--- src/rtl/instr_fetch_unit_if.sv ---
// Instruction-memory bus between the fetch unit and the instruction memory.
//
// Handshake: the master raises imem_req and holds imem_addr stable for the
// whole request. The slave answers with imem_ack for one or more cycles, and
// imem_rdata is valid in any cycle where imem_ack is high. The master takes
// the first acked cycle and drops imem_req on the following edge. A slave
// ack while imem_req is low is ignored.
//
// Signals:
//   imem_addr  [PC_W-1:0]  master -> slave  fetch address
//   imem_req               master -> slave  request, registered
//   imem_ack               slave  -> master read data valid this cycle
//   imem_rdata [15:0]      slave  -> master read data
interface instr_fetch_unit_if #(
  parameter int PC_W = 8
);
  logic [PC_W-1:0] imem_addr;
  logic            imem_req;
  logic            imem_ack;
  logic [15:0]     imem_rdata;

  modport master (
    output imem_addr,
    output imem_req,
    input  imem_ack,
    input  imem_rdata
  );

  modport slave (
    input  imem_addr,
    input  imem_req,
    output imem_ack,
    output imem_rdata
  );
endinterface

--- src/rtl/instr_fetch_unit.sv ---
// Instruction fetch unit: owns the program counter and instruction register
// and runs single-word fetches over the instruction-memory bus.
//
// Ports:
//   clk, rst          clock and asynchronous active-high reset
//   pc_clr            synchronous clear; overrides every other input
//   pc_inc            increment pc now (IDLE) or after the fetch (with i_rd)
//   i_rd              start a fetch from the current pc
//   ir_ld             load the fetched word into the instruction register
//   imem              instruction-memory bus, master side
//   instruction[15:0] instruction register
//   pc[PC_W-1:0]      program counter
//   fetch_busy        high while a request is outstanding
//   fetch_done        one-cycle pulse after an acked fetch
//   fetch_err         sticky timeout flag, cleared only by pc_clr or rst
//   dbg_state[1:0]    current FSM state (0 IDLE, 1 REQ, 2 ERR)
module instr_fetch_unit #(
  parameter int PC_W    = 8,
  parameter int TIMEOUT = 15
) (
  input  logic                 clk,
  input  logic                 rst,
  input  logic                 pc_clr,
  input  logic                 pc_inc,
  input  logic                 i_rd,
  input  logic                 ir_ld,
  instr_fetch_unit_if.master   imem,
  output logic [15:0]          instruction,
  output logic [PC_W-1:0]      pc,
  output logic                 fetch_busy,
  output logic                 fetch_done,
  output logic                 fetch_err,
  output logic [1:0]           dbg_state
);

  localparam int CNT_W = (TIMEOUT < 2) ? 1 : $clog2(TIMEOUT + 1);
  localparam logic [15:0] ERR_OPCODE = 16'hF000;

  typedef enum logic [1:0] {
    IDLE = 2'd0,
    REQ  = 2'd1,
    ERR  = 2'd2
  } state_t;

  state_t          r_state;
  logic [PC_W-1:0] r_pc;
  logic [PC_W-1:0] r_addr;
  logic [15:0]     r_instr;
  logic            r_req;
  logic            r_done;
  logic            r_err;
  logic            r_pend_ld;
  logic            r_pend_inc;
  logic [CNT_W-1:0] r_cnt;

  // r_cnt counts completed REQ cycles without ack; the edge that would bring
  // it to TIMEOUT is the one that gives up, so imem_req is high for exactly
  // TIMEOUT cycles. An ack in that last cycle is checked first and wins.
  always_ff @(posedge clk or posedge rst) begin
    if (rst) begin
      r_state    <= IDLE;
      r_pc       <= '0;
      r_addr     <= '0;
      r_instr    <= 16'h0000;
      r_req      <= 1'b0;
      r_done     <= 1'b0;
      r_err      <= 1'b0;
      r_pend_ld  <= 1'b0;
      r_pend_inc <= 1'b0;
      r_cnt      <= '0;
    end else if (pc_clr) begin
      // Aborts any request; a coincident ack is dropped with it.
      r_state    <= IDLE;
      r_pc       <= '0;
      r_req      <= 1'b0;
      r_done     <= 1'b0;
      r_err      <= 1'b0;
      r_pend_ld  <= 1'b0;
      r_pend_inc <= 1'b0;
      r_cnt      <= '0;
    end else begin
      r_done <= 1'b0;
      case (r_state)
        IDLE: begin
          if (i_rd) begin
            r_addr     <= r_pc;
            r_pend_ld  <= ir_ld;
            r_pend_inc <= pc_inc;
            r_cnt      <= '0;
            r_req      <= 1'b1;
            r_state    <= REQ;
          end else if (pc_inc) begin
            r_pc <= r_pc + PC_W'(1);
          end
        end
        REQ: begin
          if (imem.imem_ack) begin
            if (r_pend_ld)  r_instr <= imem.imem_rdata;
            if (r_pend_inc) r_pc    <= r_pc + PC_W'(1);
            r_req   <= 1'b0;
            r_done  <= 1'b1;
            r_state <= IDLE;
          end else if (r_cnt == CNT_W'(TIMEOUT - 1)) begin
            r_req   <= 1'b0;
            r_err   <= 1'b1;
            r_instr <= ERR_OPCODE;
            r_state <= ERR;
          end else begin
            r_cnt <= r_cnt + CNT_W'(1);
          end
        end
        ERR: begin
          r_req <= 1'b0;
        end
        default: begin
          r_req   <= 1'b0;
          r_state <= IDLE;
        end
      endcase
    end
  end

  // Latched address during a request, live pc otherwise.
  assign imem.imem_addr = (r_state == REQ) ? r_addr : r_pc;
  assign imem.imem_req  = r_req;
  assign instruction    = r_instr;
  assign pc             = r_pc;
  assign fetch_busy     = r_req;
  assign fetch_done     = r_done;
  assign fetch_err      = r_err;
  assign dbg_state      = r_state;

endmodule

--- src/flat_wrapper.sv ---
// flat-port wrapper written by rule: the top's interface ports become plain ports
module instr_fetch_unit_flat 
#(
  parameter int PC_W    = 8,
  parameter int TIMEOUT = 15
)
  (clk, rst, pc_clr, pc_inc, i_rd, ir_ld, instruction, pc, fetch_busy, fetch_done, fetch_err, dbg_state, imem_imem_addr, imem_imem_req, imem_imem_ack, imem_imem_rdata);
  instr_fetch_unit_if #(.PC_W(PC_W)) imem_i ();
  input  logic clk;
  input  logic rst;
  input  logic pc_clr;
  input  logic pc_inc;
  input  logic i_rd;
  input  logic ir_ld;
  output logic [15:0] instruction;
  output logic [PC_W-1:0] pc;
  output logic fetch_busy;
  output logic fetch_done;
  output logic fetch_err;
  output logic [1:0] dbg_state;
  output wire logic [$bits(imem_i.imem_addr)-1:0] imem_imem_addr;
  output wire logic [$bits(imem_i.imem_req)-1:0] imem_imem_req;
  input wire logic [$bits(imem_i.imem_ack)-1:0] imem_imem_ack;
  input wire logic [$bits(imem_i.imem_rdata)-1:0] imem_imem_rdata;
  assign imem_imem_addr = imem_i.imem_addr;
  assign imem_imem_req = imem_i.imem_req;
  assign imem_i.imem_ack = imem_imem_ack;
  assign imem_i.imem_rdata = imem_imem_rdata;
  instr_fetch_unit #(.PC_W(PC_W), .TIMEOUT(TIMEOUT)) u_core (.clk(clk), .rst(rst), .pc_clr(pc_clr), .pc_inc(pc_inc), .i_rd(i_rd), .ir_ld(ir_ld), .imem(imem_i), .instruction(instruction), .pc(pc), .fetch_busy(fetch_busy), .fetch_done(fetch_done), .fetch_err(fetch_err), .dbg_state(dbg_state));
endmodule
--- config.mk ---
export PLATFORM = ihp-sg13g2
export DESIGN_NAME = instr_fetch_unit_flat
export DESIGN_NICKNAME = d
export VERILOG_FILES = /design/src/rtl/instr_fetch_unit_if.sv /design/src/rtl/instr_fetch_unit.sv /design/src/flat_wrapper.sv
export SDC_FILE = /design/constraint.sdc
export NUM_CORES = 1
export LEC_CHECK = 0
export BUFFER_PORTS_ARGS = -buffer_cell sg13g2_buf_2
export CAP_MARGIN = 25
export CORE_UTILIZATION = 25
export DETAILED_ROUTE_END_ITERATION = 10
export RECOVER_POWER = 50
export SYNTH_ARGS = -nofsm -noshare
export SYNTH_HDL_FRONTEND = slang
export SYNTH_SLANG_ARGS = --single-unit
--- constraint.sdc ---
create_clock -name clk -period 3.12 [get_ports clk]
set_clock_uncertainty 0.15 [all_clocks]
set_input_delay 0.156 -clock clk [delete_from_list [all_inputs] [get_ports clk]]
set_output_delay 0.156 -clock clk [all_outputs]
set_load 0.01 [all_outputs]
==> impl_results.md, run 1 <==
* Metal3 WL at approximately 3.3 mm
* Endpoint type of the worst setup path: output pin
* CTS Root Cell: sg13g2_buf_4
* Number of buffers between clock root and the deepest sink at 2
* Sequential cell area fraction in the yosys report at 0.550
* Post-layout minimum cycle time at between 1.5 and 2 ns
* Achievable Freq at ~630 MHz
* Final antenna-violating net count at 0
* Post-CTS setup buffer count at 0
* Routed vias at roughly 1,700
* Portion of total power attributed to the clock network at 0.192
* Number of diodes at 0
* Weighted congestion reported at the end of routability-driven placement at around 0.51
* Static Leak at about 0.65 uW
* Critical Path Source Type: flip-flop
* Max-slew headroom at 0.881
* Die width at approximately 160 um
* Switching power summed over all nets at about 220 uW
* Std cell rows at 32
* Mean cell area of the mapped netlist at approximately 18 um2
* Share of the clock period used by the worst path at 0.509
* Drt drc at 0
* TritonCTS buffer count at 9
* Global Route Usage Sum at 0.0419
* Number of port buffers at 60
* Mapped Cells at about 210
* CTS clk-pin slew, worst paths at around 0.05 ns
* Die height at 159 um
* Warnings from Yosys at 1
* Detailed-routed wire length on Metal4 at around 57 um
* Core Region at 14,900 um2
* CP arrival at between 1 and 1.5 ns
* Max Cap Violations at 0
* Source-to-sink clock delay at the later pin of the worst-skew pair at ~0.22 ns
* Logic pwr share at 0.122
* Residual overflow from global routing at 0
* Cell area after technology mapping at about 3800 um2
* Top routing layer in use: Metal4
* Total Neg Setup Slack at 0 ns
* Via count of the first global-routing pass at between 1,500 and 2,000
* Internal power at slightly below 1000 uW
* Max-fanout violation count at 0
* Iteration-0 DRC count of the detailed router at between 70 and 80
* Slew at the pin with the worst max-slew slack at 0.300 ns
* Hold/Removal Path Class: input port to async pin
* Run status: completed
* Min setup slack post-route at between 1.5 and 2 ns
* Clock tree from TritonCTS: done
* Final hold violation count at 0
* Number of fill cells in the layout at just over 1,000
* Count of state elements after synthesis at between 40 and 50
* Worst Path Class, Setup: flip-flop to output pin
* Area enclosed by the die boundary at approximately 25,000 um2
* Power per cell area at between 200 and 300 nW/um2
* Switching share of total power at 0.180
* Placement-stage worst setup slack at between 1.5 and 2 ns
* Detailed placer's ending HPWL at roughly 6 mm
* Well-Tap Cells at 0
* FF-to-FF setup slack at approximately 1.7 ns
* Final max-slew violation count at 0
* Via-per-instance ratio at roughly 5.5
* Routed length per placed instance at between 20 and 25 um
* Setup repair after global routing missed its margin: no
* Number of antenna violations at the first check in global routing at 0
* Global-route wire length before repair at ~12 mm
* Post-synthesis net count at between 200 and 250
* Total routed wirelength at 7.52 mm
* Starting density of the core at 0.257
* Maximum number of pins on one net before global-route repair at 9
* Worst IR Drop VDD at around 5 mV
* Fraction of final layout cells sized beyond drive strength 1 at 0.161
* Setup violators final at 0
* Req. time, crit path at 2.81 ns
* CP max FO at 8
* Register share of total power at 0.686
* Number of optimization iterations in the first detailed-route pass at 4
* Number of distinct standard cells referenced by the synthesized netlist at 30
* Area growth, synth to finish at 23.4%
* Nets at ~330
* Metal2 wire length at 4.17 mm
* H-tree depth reported by CTS at 3
* Number of ports placed on the die boundary at 61
* Number of clock sinks seen by CTS at 43
==> Yosys cell counts <==
library cell | instances | area (um2)
sg13g2_nor3_1 | 2 | 18.1
sg13g2_buf_2 | 1 | 9.07
sg13g2_buf_16 | 1 | 45.4
sg13g2_o21ai_1 | 25 | 227
sg13g2_and2_1 | 3 | 27.2
sg13g2_inv_1 | 28 | 152
sg13g2_mux2_1 | 16 | 290
sg13g2_nand2_1 | 16 | 116
sg13g2_nor2b_1 | 7 | 63.5
sg13g2_and3_1 | 1 | 12.7
sg13g2_a21oi_2 | 1 | 14.5
sg13g2_a21oi_1 | 12 | 109
sg13g2_nand4_1 | 1 | 10.9
sg13g2_xnor2_1 | 2 | 29.0
sg13g2_nand2_2 | 6 | 65.3
sg13g2_nand2b_1 | 6 | 54.4
sg13g2_a21o_1 | 4 | 50.8
sg13g2_dfrbpq_1 | 43 | 2110
sg13g2_nor3_2 | 1 | 16.3
sg13g2_nor2_1 | 7 | 50.8
sg13g2_nor2_2 | 1 | 10.9
sg13g2_or3_1 | 4 | 50.8
sg13g2_a22oi_1 | 7 | 75.9
sg13g2_buf_8 | 3 | 70.8
sg13g2_nand3b_1 | 4 | 50.8
sg13g2_nand3_1 | 2 | 18.1
sg13g2_nor2b_2 | 1 | 12.7
sg13g2_buf_1 | 2 | 14.5
sg13g2_buf_4 | 3 | 43.5
sg13g2_and4_1 | 1 | 14.5
==> stage by stage <==
| stage | area [um2] | util | hold slack [ns] | cells | total power (uW) |
|---|---|---|---|---|---|
| final | 4730 | 0.317 | 0.0269 | 311 | 1210 |
| after global routing | 4730 | 0.317 | 0.0147 | 311 | 1260 |
| after CTS | 4780 | 0.321 | 0.0196 | 311 | 1230 |
| after detailed placement | 4320 | 0.289 | 0.127 | 278 | 983 |
| after global placement | 4320 | 0.289 | 0.122 | 278 | 980 |
| after floorplan | 3830 | - | 0.0947 | 211 | 912 |
==> cells by family after synthesis <==
group | count (synthesis) | synth area share
muxes | 16 | 0.0758
and+or+nand+nor | 63 | 0.155
buffers and inverters | 38 | 0.0876
AOI/OAI and AO/OA | 49 | 0.124
xor gates and xnor gates | 2 | 0.00758
DFF | 43 | 0.550
==> metal layers <==
| metal | vias to the layer above | GRT usage |
|---|---|---|
| Metal1 | 931 | - |
| Metal2 | 778 | 0.108 |
| Metal3 | 12 | 0.0649 |
| Metal4 | 0 | 0 |
| Metal5 | - | 0 |
==> cells in the final DEF (no fill, tap or decap), drive strengths merged <==
cell type / n
and3: 1
and2: 3
inv: 33
nor3: 3
buf: 86
nand3b: 4
o21ai: 25
and4: 1
mux2: 16
a21oi: 13
nor2: 8
nand3: 2
dfrbpq: 43
xnor2: 2
nor2b: 8
nand2b: 6
nand2: 22
a22oi: 7
or3: 4
a21o: 4
nand4: 1
dlygate4sd3: 19
==> worst max-delay path: stages (launching register included) <==
cell             delay [ns]
sg13g2_dfrbpq_1        0.26
sg13g2_nor2b_1         0.26
sg13g2_buf_1           0.24
sg13g2_mux2_1          0.21
sg13g2_buf_2           0.09
==> power by group through the flow <==
stage,combinational (uW),clock (uW),sequential (uW)
finish,148,232,828
CTS,161,241,829
global placement,142,0,838
floorplan,65.6,0,847
detailed placement,144,0,838
global route,164,261,833
==> final cells by class <==
| type | instances | area (um2) | area share |
|---|---|---|---|
| Multi-Input combinational cell | 130 | 1390 | 0.293 |
| Sequential cell | 43 | 2110 | 0.445 |
| Clock inverter | 5 | 27.2 | 0.00575 |
| Inverter | 28 | 152 | 0.0322 |
| Timing Repair Buffer | 96 | 927 | 0.196 |
| Clock buffer | 9 | 131 | 0.0276 |
==> repair_timing <==
item | in CTS | in global routing
setup endpoints to repair | 0 | 0
hold buffers | 19 | 0
endpoints found under the hold margin | 19 | 0
resized for setup | 0 | 0
==> state kept, by name, summed over array words and instances (netlist names) <==
register / count
u_core.r_addr: 8
u_core.instruction: 16
u_core.fetch_busy: 1
u_core.fetch_err: 1
u_core.r_pend_ld: 1
u_core.r_cnt: 4
u_core.fetch_done: 1
u_core.r_pend_inc: 1
u_core.dbg_state: 2
u_core.pc: 8
==> worst paths after layout <==
kind	from	end	depth (start not counted)
setup / recovery	u_core.dbg_state[0]	imem_imem_addr[1]	4
hold / removal	rst	u_core.instruction[7]	2
setup reg to reg	u_core.dbg_state[1]	u_core.instruction[4]	6
hold reg to reg	u_core.r_addr[4]	u_core.r_addr[4]	2
max in group asynchronous	rst	u_core.pc[0]	5
min in group clk	pc_clr	u_core.pc[6]	3
Power figures use the tool's default switching activity.
==> inputs of run 2 (changes only) <==
==> constraint.sdc (replaced) <==
create_clock -name clk -period 1.27 [get_ports clk]
set_clock_uncertainty 0.15 [all_clocks]
set_input_delay 0.0635 -clock clk [delete_from_list [all_inputs] [get_ports clk]]
set_output_delay 0.0635 -clock clk [all_outputs]
set_load 0.01 [all_outputs]
==> run 2 against run 1 <==
  * Global-route usage rose by 0.20 points
  * Non-clock buffer count rose by 18
  * Combinational power rose to 2.7 times the previous value
  * Register-to-register slack got worse by 1.6 ns
  * Final area rose by 5.0%
  * Setup slack got worse by 1.5 ns
  * Largest cell class unchanged
==> impl_results.md, run 2 (synthesized netlist as in run 1, its figures left out) <==
* Worst IR Drop VDD at 6.66 mV (+35%)
* Post-layout minimum cycle time at between 1 and 1.5 ns
* Number of ports placed on the die boundary at 61 (unchanged)
* Final max-slew violation count at 0 (unchanged)
* Number of optimization iterations in the first detailed-route pass at 4 (unchanged)
* Crit path largest cell delay at 0.36 ns (+0.10 ns)
* Highest-delay cell along the critical path: sg13g2_dlygate4sd3_1
* Source-to-sink clock delay at the later pin of the worst-skew pair at 0.24 ns (+0.02 ns)
* Nets at 349 (+5.4%)
* Number of fill cells in the layout at 993 (-2.6%)
* CP arrival at 1.20 ns (-0.08 ns)
* Max-fanout violation count at 0 (unchanged)
* Routed vias at 1,792 (+4.1%)
* Top library cells by usage in the layout, fill and taps aside: sg13g2_buf_2, sg13g2_buf_1, sg13g2_dfrbpq_1
* Static Leak at 0.646 uW (-1.1%)
* Maximum number of pins on one net before global-route repair at 9 (unchanged)
* Final hold violation count at 0 (unchanged)
* H-tree depth reported by CTS at 3 (unchanged)
* Number of port buffers at 60 (unchanged)
* Area growth, synth to finish at 29.6%
* Leading cell type in the layout, fill and taps excluded: sg13g2_buf_2
* CTS clk-pin slew, worst paths at 0.05 ns (about the same)
* Number of buffers between clock root and the deepest sink at 2 (unchanged)
* Max-slew headroom at 0.888 (+0.00792)
* Largest register FFs at 16 (unchanged)
* Via-per-instance ratio at 5.45 (-1.6%)
* Critical Path Source Type: input port
* Fraction of final layout cells sized beyond drive strength 1 at 0.216 (+0.0550)
* Area taken by flip-flops and latches at 2110 um2 (about the same)
* Global-route wire length before repair at 12.5 mm (+2.4%)
* Placement Cell Area at 4420 um2 (+2.3%)
* CP max FO at 6 (-2)
* Slew at the pin with the worst max-slew slack at 0.280 ns (-0.0199 ns)
* Cell area after layout at 4970 um2 (+5.0%)
* Drt drc at 0 (unchanged)
* Weighted congestion reported at the end of routability-driven placement at 0.516 (+2.1%)
* Die height at 159 um (unchanged)
* Power per cell area at 607 nW/um2 (+140%)
* Area enclosed by the die boundary at 25,200 um2 (unchanged)
* Number of diodes at 0 (unchanged)
* Detailed-routed wire length on Metal4 at 144 um (+150%)
* Achievable Freq at approximately 820 MHz
* Max Cap Violations at 0 (unchanged)
* CTS Root Cell: sg13g2_buf_4
* Placement-stage worst setup slack at 0.0943 ns (-1.61 ns)
* Share of the clock period used by the worst path at 0.965
* Final core utilization at 0.333 (+0.0158)
* Gate family responsible for the most delay along the worst path: buffers and inverters
* Metal2 wire length at 4.53 mm (+8.5%)
* Residual overflow from global routing at 0 (unchanged)
* Iteration-0 DRC count of the detailed router at 45 (-38%)
* Number of antenna violations at the first check in global routing at 0 (unchanged)
* Std cell rows at 32 (unchanged)
* Well-Tap Cells at 0 (unchanged)
* Clock tree from TritonCTS: done
* Routed length per placed instance at 24.9 um (+3.0%)
* Endpoint type of the worst setup path: flip-flop
* Req. time, crit path at 1.25 ns (-1.56 ns)
* Die width at 159 um (unchanged)
* Number of clock sinks seen by CTS at 43 (unchanged)
* Core Region at 14,900 um2 (unchanged)
* Final hold slack at 0.0965 ns (+0.0697 ns)
* Metal3 WL at 3.52 mm (+7.0%)
* Cell chain of the critical path: dlygate4sd3_1 > buf_2 > nor2b_1 > a22oi_1 > buf_1 > nor3_2 > mux2_1
* Run status: completed
* Starting density of the core at 0.257 (unchanged)
* Min setup slack post-route at 0.0451 ns (-1.49 ns)
* Total routed wirelength at 8.19 mm (+9.0%)
* Via count of the first global-routing pass at 1,885 (+2.0%)
* Global Route Usage Sum at 0.0439 (+0.00198)
* Hold/Removal Path Class: input port to flip-flop
* Detailed placer's ending HPWL at 6.16 mm (+2.6%)
* Setup violators final at 0 (unchanged)
* Final antenna-violating net count at 0 (unchanged)
* Worst Path Class, Setup: input port to flip-flop
* FF-to-FF setup slack at 0.06 ns (-1.64 ns)
* TritonCTS buffer count at 9 (unchanged)
* PnR Total Power at 3010 uW (+150%)
* Top routing layer in use: Metal4
* Number of buffer and inverter stages on the critical path at 3 (+1)
* Multi-input gate area at 1400 um2 (+1.0%)
[run 2: cell types whose count changed in the layout (fill, tap and decap cells not counted), sizes merged]
cell | previous run | this run
buf | 86 | 102
dlygate4sd3 | 19 | 21
[run 2: stage by stage]
stage | setup TNS, ns | std cells
final | 0 | 329
after global routing | -0.00409 | 329
after CTS | 0 | 323
after detailed placement | 0 | 288
after global placement | 0 | 288
after floorplan | 0 | 211
[run 2: layer usage]
layer	GRT usage	vias to the layer above
Metal2	0.112	811
Metal5	0	-
Metal4	0	0
Metal3	0.0688	16
Metal1	-	965
[run 2: tightest hold or removal path: cells and delay by family]
family / cells / cell delay, ns
compound gates: 1 / 0.11
xor+xnor: 1 / 0.07
buf+inv: 1 / 0.08
simple gates: 2 / 0.12
[run 2: power breakdown]
part / internal [uW] / total, uW / switching, uW
registers: 1990 / 2030 / 43.7
logic: 196 / 395 / 198
clock network: 272 / 588 / 315
[run 2: final cells by class]
cell class,instances,share of cell area
Multi-Input combinational cell,130,0.282
Sequential cell,43,0.425
Timing Repair Buffer,114,0.231
Inverter,28,0.0307
Clock buffer,9,0.0263
Clock inverter,5,0.00548
[run 2: final timing paths]
kind                                             start  cells after the start                     end
worst max-delay path                              i_rd                      7            u_core.pc[7]
worst min-delay path                     imem_imem_ack                      5         u_core.r_cnt[1]
worst max register to register     u_core.dbg_state[0]                      6            u_core.pc[7]
worst min register to register  u_core.instruction[13]                      2  u_core.instruction[13]
max in group asynchronous                          rst                      4  u_core.instruction[11]
min in group asynchronous                          rst                      3            u_core.pc[7]
[run 2: what timing repair did]
item | 4_1_cts | 5_1_grt
gates resized for setup | 4 | 5
setup endpoints to repair | 8 | 24
gates cloned | 0 | 0
pin swaps | 0 | 1
hold buffers | 21 | 0
endpoints found under the hold margin | 27 | 0
setup buffers | 0 | 6
==> inputs of run 3 (changes only) <==
--- a/config.mk
+++ b/config.mk
@@ -7,8 +7,10 @@
 export LEC_CHECK = 0
 export BUFFER_PORTS_ARGS = -buffer_cell sg13g2_buf_2
 export CAP_MARGIN = 25
+export CORE_MARGIN = 30
 export CORE_UTILIZATION = 25
 export DETAILED_ROUTE_END_ITERATION = 10
+export GPL_TIMING_DRIVEN = 0
 export RECOVER_POWER = 50
 export SYNTH_ARGS = -nofsm -noshare
 export SYNTH_HDL_FRONTEND = slang
==> run 3 against run 2 <==
  * Sequential power barely moved
  * Clock power is 0.7% lower
  * Worst hold slack got worse by 0.014 ns
  * Sequential share of layout area down 1.9 points
  * Sequential cell count stayed put
  * Final cell count increased by 2.7%
  * Non-clock buffer count is 9 higher
  * Final area is 4.7% higher
  * Setup slack better by 0.0076 ns
  * Largest cell class unchanged
  * Global-route usage is 0.62 points lower
  * Critical path depth stayed put
  * Register-to-register slack about the same
==> impl_results.md, run 3 (synthesized netlist as in run 1, its figures left out) <==
* Run status: completed
* GR Metal4 Demand/Resource at 0 (unchanged)
* Highest-delay cell along the critical path: sg13g2_dfrbpq_2
* Routed length per placed instance at 27.5 um (+11%)
* Via-per-instance ratio at 5.44 (-0.11%)
* Worst-case reg-to-reg path depth at 7 (+1)
* Via count of the first global-routing pass at 1,875 (-0.53%)
* Endpoint type of the worst setup path: flip-flop
* Critical Path Source Type: flip-flop
* FF-to-FF setup slack at 0.05 ns (about the same)
* Maximum number of pins on one net before global-route repair at 9 (unchanged)
* Reg-to-Reg Start: u_core.dbg_state[0]
* Cell chain of the critical path: buf_4 > buf_4 > nor2b_2 > nand2_2 > buf_4 > buf_2 > mux2_1
* Number of diodes at 0 (unchanged)
* Setup repair after global routing missed its margin: yes
* Logic pwr share at 0.140 (+0.009)
* Startpoint of the most critical hold path: imem_imem_ack
* Switching share of total power at 0.185 (+0.000195)
* Final antenna-violating net count at 0 (unchanged)
* Area growth, synth to finish at 35.7%
* Global-route wire length before repair at 13.8 mm (+11%)
* TritonCTS buffer count at 9 (unchanged)
* Number of optimization iterations in the first detailed-route pass at 4 (unchanged)
* Total routed wirelength at 9.30 mm (+14%)
* Weighted congestion reported at the end of routability-driven placement at 0.539 (+4.5%)
* Total Neg Setup Slack at 0 ns (unchanged)
* Final hold violation count at 0 (unchanged)
* Metal2 track utilization from global routing at 0.0992 (-0.0126)
* Final core utilization at 0.348 (+0.0157)
* Switching power summed over all nets at 563 uW (+1.1%)
* Starting density of the core at 0.257 (unchanged)
* Source-to-sink clock delay at the later pin of the worst-skew pair at 0.23 ns (about the same)
* Global Route Usage Sum at 0.0377 (-0.00622)
* Well-Tap Cells at 0 (unchanged)
* Worst Path Class, Setup: flip-flop to flip-flop
* CTS clk-pin slew, worst paths at 0.04 ns (about the same)
* Residual overflow from global routing at 0 (unchanged)
* Cell occurring most often along the worst timing path: sg13g2_buf_4
* CP max FO at 8 (+2)
* Iteration-0 DRC count of the detailed router at 25 (-44%)
* Die height at 184 um (+16%)
* Achievable Freq at 821 MHz (+0.63%)
* Final max-slew violation count at 0 (unchanged)
* Internal power at 2480 uW (+0.92%)
* Global-route layer with the greatest usage: Metal2
* Number of port buffers at 59 (-1.7%)
* Setup violators final at 0 (unchanged)
* Number of ports placed on the die boundary at 61 (unchanged)
* Routed vias at 1,839 (+2.6%)
* Area enclosed by the die boundary at 33,800 um2 (+34%)
* Hold/Removal Path Class: input port to flip-flop
* Max-fanout violation count at 0 (unchanged)
* Share of the clock period used by the worst path at 0.959 (-0.00600)
* Number of clock sinks seen by CTS at 43 (unchanged)
* Max-slew headroom at 0.897 (+0.00896)
* CTS Root Cell: sg13g2_buf_4
* Power per cell area at 585 nW/um2 (-3.6%)
* Leading cell type in the layout, fill and taps excluded: sg13g2_buf_1
* Number of buffer and inverter stages on the critical path at 4 (+1)
* CP arrival at 1.18 ns (-0.02 ns)
* Post-layout minimum cycle time at 1.22 ns (-0.00762 ns)
* Max Cap Violations at 0 (unchanged)
* Static Leak at 0.635 uW (-1.7%)
* Number of cells after detailed placement at 286 (-0.69%)
* Metal3 capacity usage during global routing at 0.0560 (-0.0128)
* H-tree depth reported by CTS at 3 (unchanged)
* Count of cells along the worst hold path at 5 (unchanged)
* Largest register FFs at 16 (unchanged)
* Fraction of final layout cells sized beyond drive strength 1 at 0.204 (-0.0117)
* Number of fill cells in the layout at 991 (-0.20%)
* Number of buffers between clock root and the deepest sink at 2 (unchanged)
* Slew at the pin with the worst max-slew slack at 0.257 ns (-0.0225 ns)
* Core Region at 14,900 um2 (unchanged)
* Min setup slack post-route at 0.0527 ns (+0.00762 ns)
* Number of standard cells in the layout, taps in and fillers out at 338 (+2.7%)
* Portion of total power attributed to the clock network at 0.192 (-0.003)
* Worst reg2reg path endpoint: u_core.r_addr[7]
* Number of antenna violations at the first check in global routing at 0 (unchanged)
* Register share of total power at 0.668 (-0.006)
* Std cell rows at 32 (unchanged)
* Top library cells by usage in the layout, fill and taps aside: sg13g2_buf_1, sg13g2_dfrbpq_1, sg13g2_inv_1
* Req. time, crit path at 1.23 ns (-0.02 ns)
* Gate family responsible for the most delay along the worst path: buffers and inverters
* Clock tree from TritonCTS: done
* Crit path largest cell delay at 0.21 ns (-0.15 ns)
* Die width at 184 um (+16%)
* Drt drc at 0 (unchanged)
* Worst IR Drop VDD at 6.57 mV (-1.3%)
* Hold EP: u_core.instruction[11]
* Detailed placer's ending HPWL at 7.13 mm (+16%)
* Placement-stage worst setup slack at -0.243 ns (-0.337 ns)
* Nets at 358 (+2.6%)
==> run 3: power groups by stage <==
stage	logic, uW	registers [uW]	clock network [uW]
after floorplan	161	2080	0
after global placement	368	2060	0
after detailed placement	384	2060	0
after CTS	444	2040	600
after global routing	474	2040	664
final	425	2030	584
==> run 3: area by class of cell <==
type                       count  area [um2]  share of cell area
sequential                    43        2110               0.406
multi-input combinational    130        1400               0.269
timing repair buffer         113        1180               0.228
buffer                        10         198              0.0380
inverter                      28         152              0.0293
clock buffer                   9         131              0.0251
clock inverter                 5        27.2             0.00523
==> run 3: repair_timing <==
| item | in CTS | in global routing |
|---|---|---|
| setup buffers | 3 | 13 |
| hold buffers | 22 | 0 |
| pin swaps | 0 | 5 |
| setup endpoints to repair | 33 | 31 |
| endpoints found under the hold margin | 24 | 0 |
| resized for setup | 15 | 7 |
==> run 3: worst register-to-register path, delay by kind of cell, from the launching register on <==
| family | cells | stage delay (ns) |
|---|---|---|
| buffers and inverters | 4 | 0.45 |
| DFF | 1 | 0.21 |
| and+or+nand+nor | 2 | 0.12 |
| muxes | 1 | 0.18 |
==> run 3: metal layers <==
layer   routed length (um)  part of all wire
Metal3                3860              0.42
Metal2                5410              0.58
Metal5                   0                 0
Metal4                  28            0.0030
==> run 3: how the worst max path moves through the flow <==
stage          slack [ns]           startpoint                     to  depth (start not counted)
2_1_floorplan         0.1                  rst    u_core.dbg_state[0]                          1
3_3_place_gp        -0.31                  rst           u_core.pc[2]                          2
3_5_place_dp        -0.24  u_core.dbg_state[0]  u_core.instruction[3]                          8
4_1_cts            0.0006                 i_rd           u_core.pc[5]                          8
5_1_grt             -0.01  u_core.dbg_state[1]      imem_imem_addr[7]                          6
6_report             0.05  u_core.dbg_state[0]       u_core.r_addr[7]                          7
==> run 3: metrics by stage <==
step | hold slack [ns] | power (uW) | area, um2
floorplan | 0.00217 | 2240 | 3830
global placement | 0.0745 | 2430 | 4370
detailed placement | 0.0770 | 2440 | 4480
CTS | 0.0605 | 3080 | 5090
global route | 0.0834 | 3180 | 5200
finish | 0.0828 | 3040 | 5200
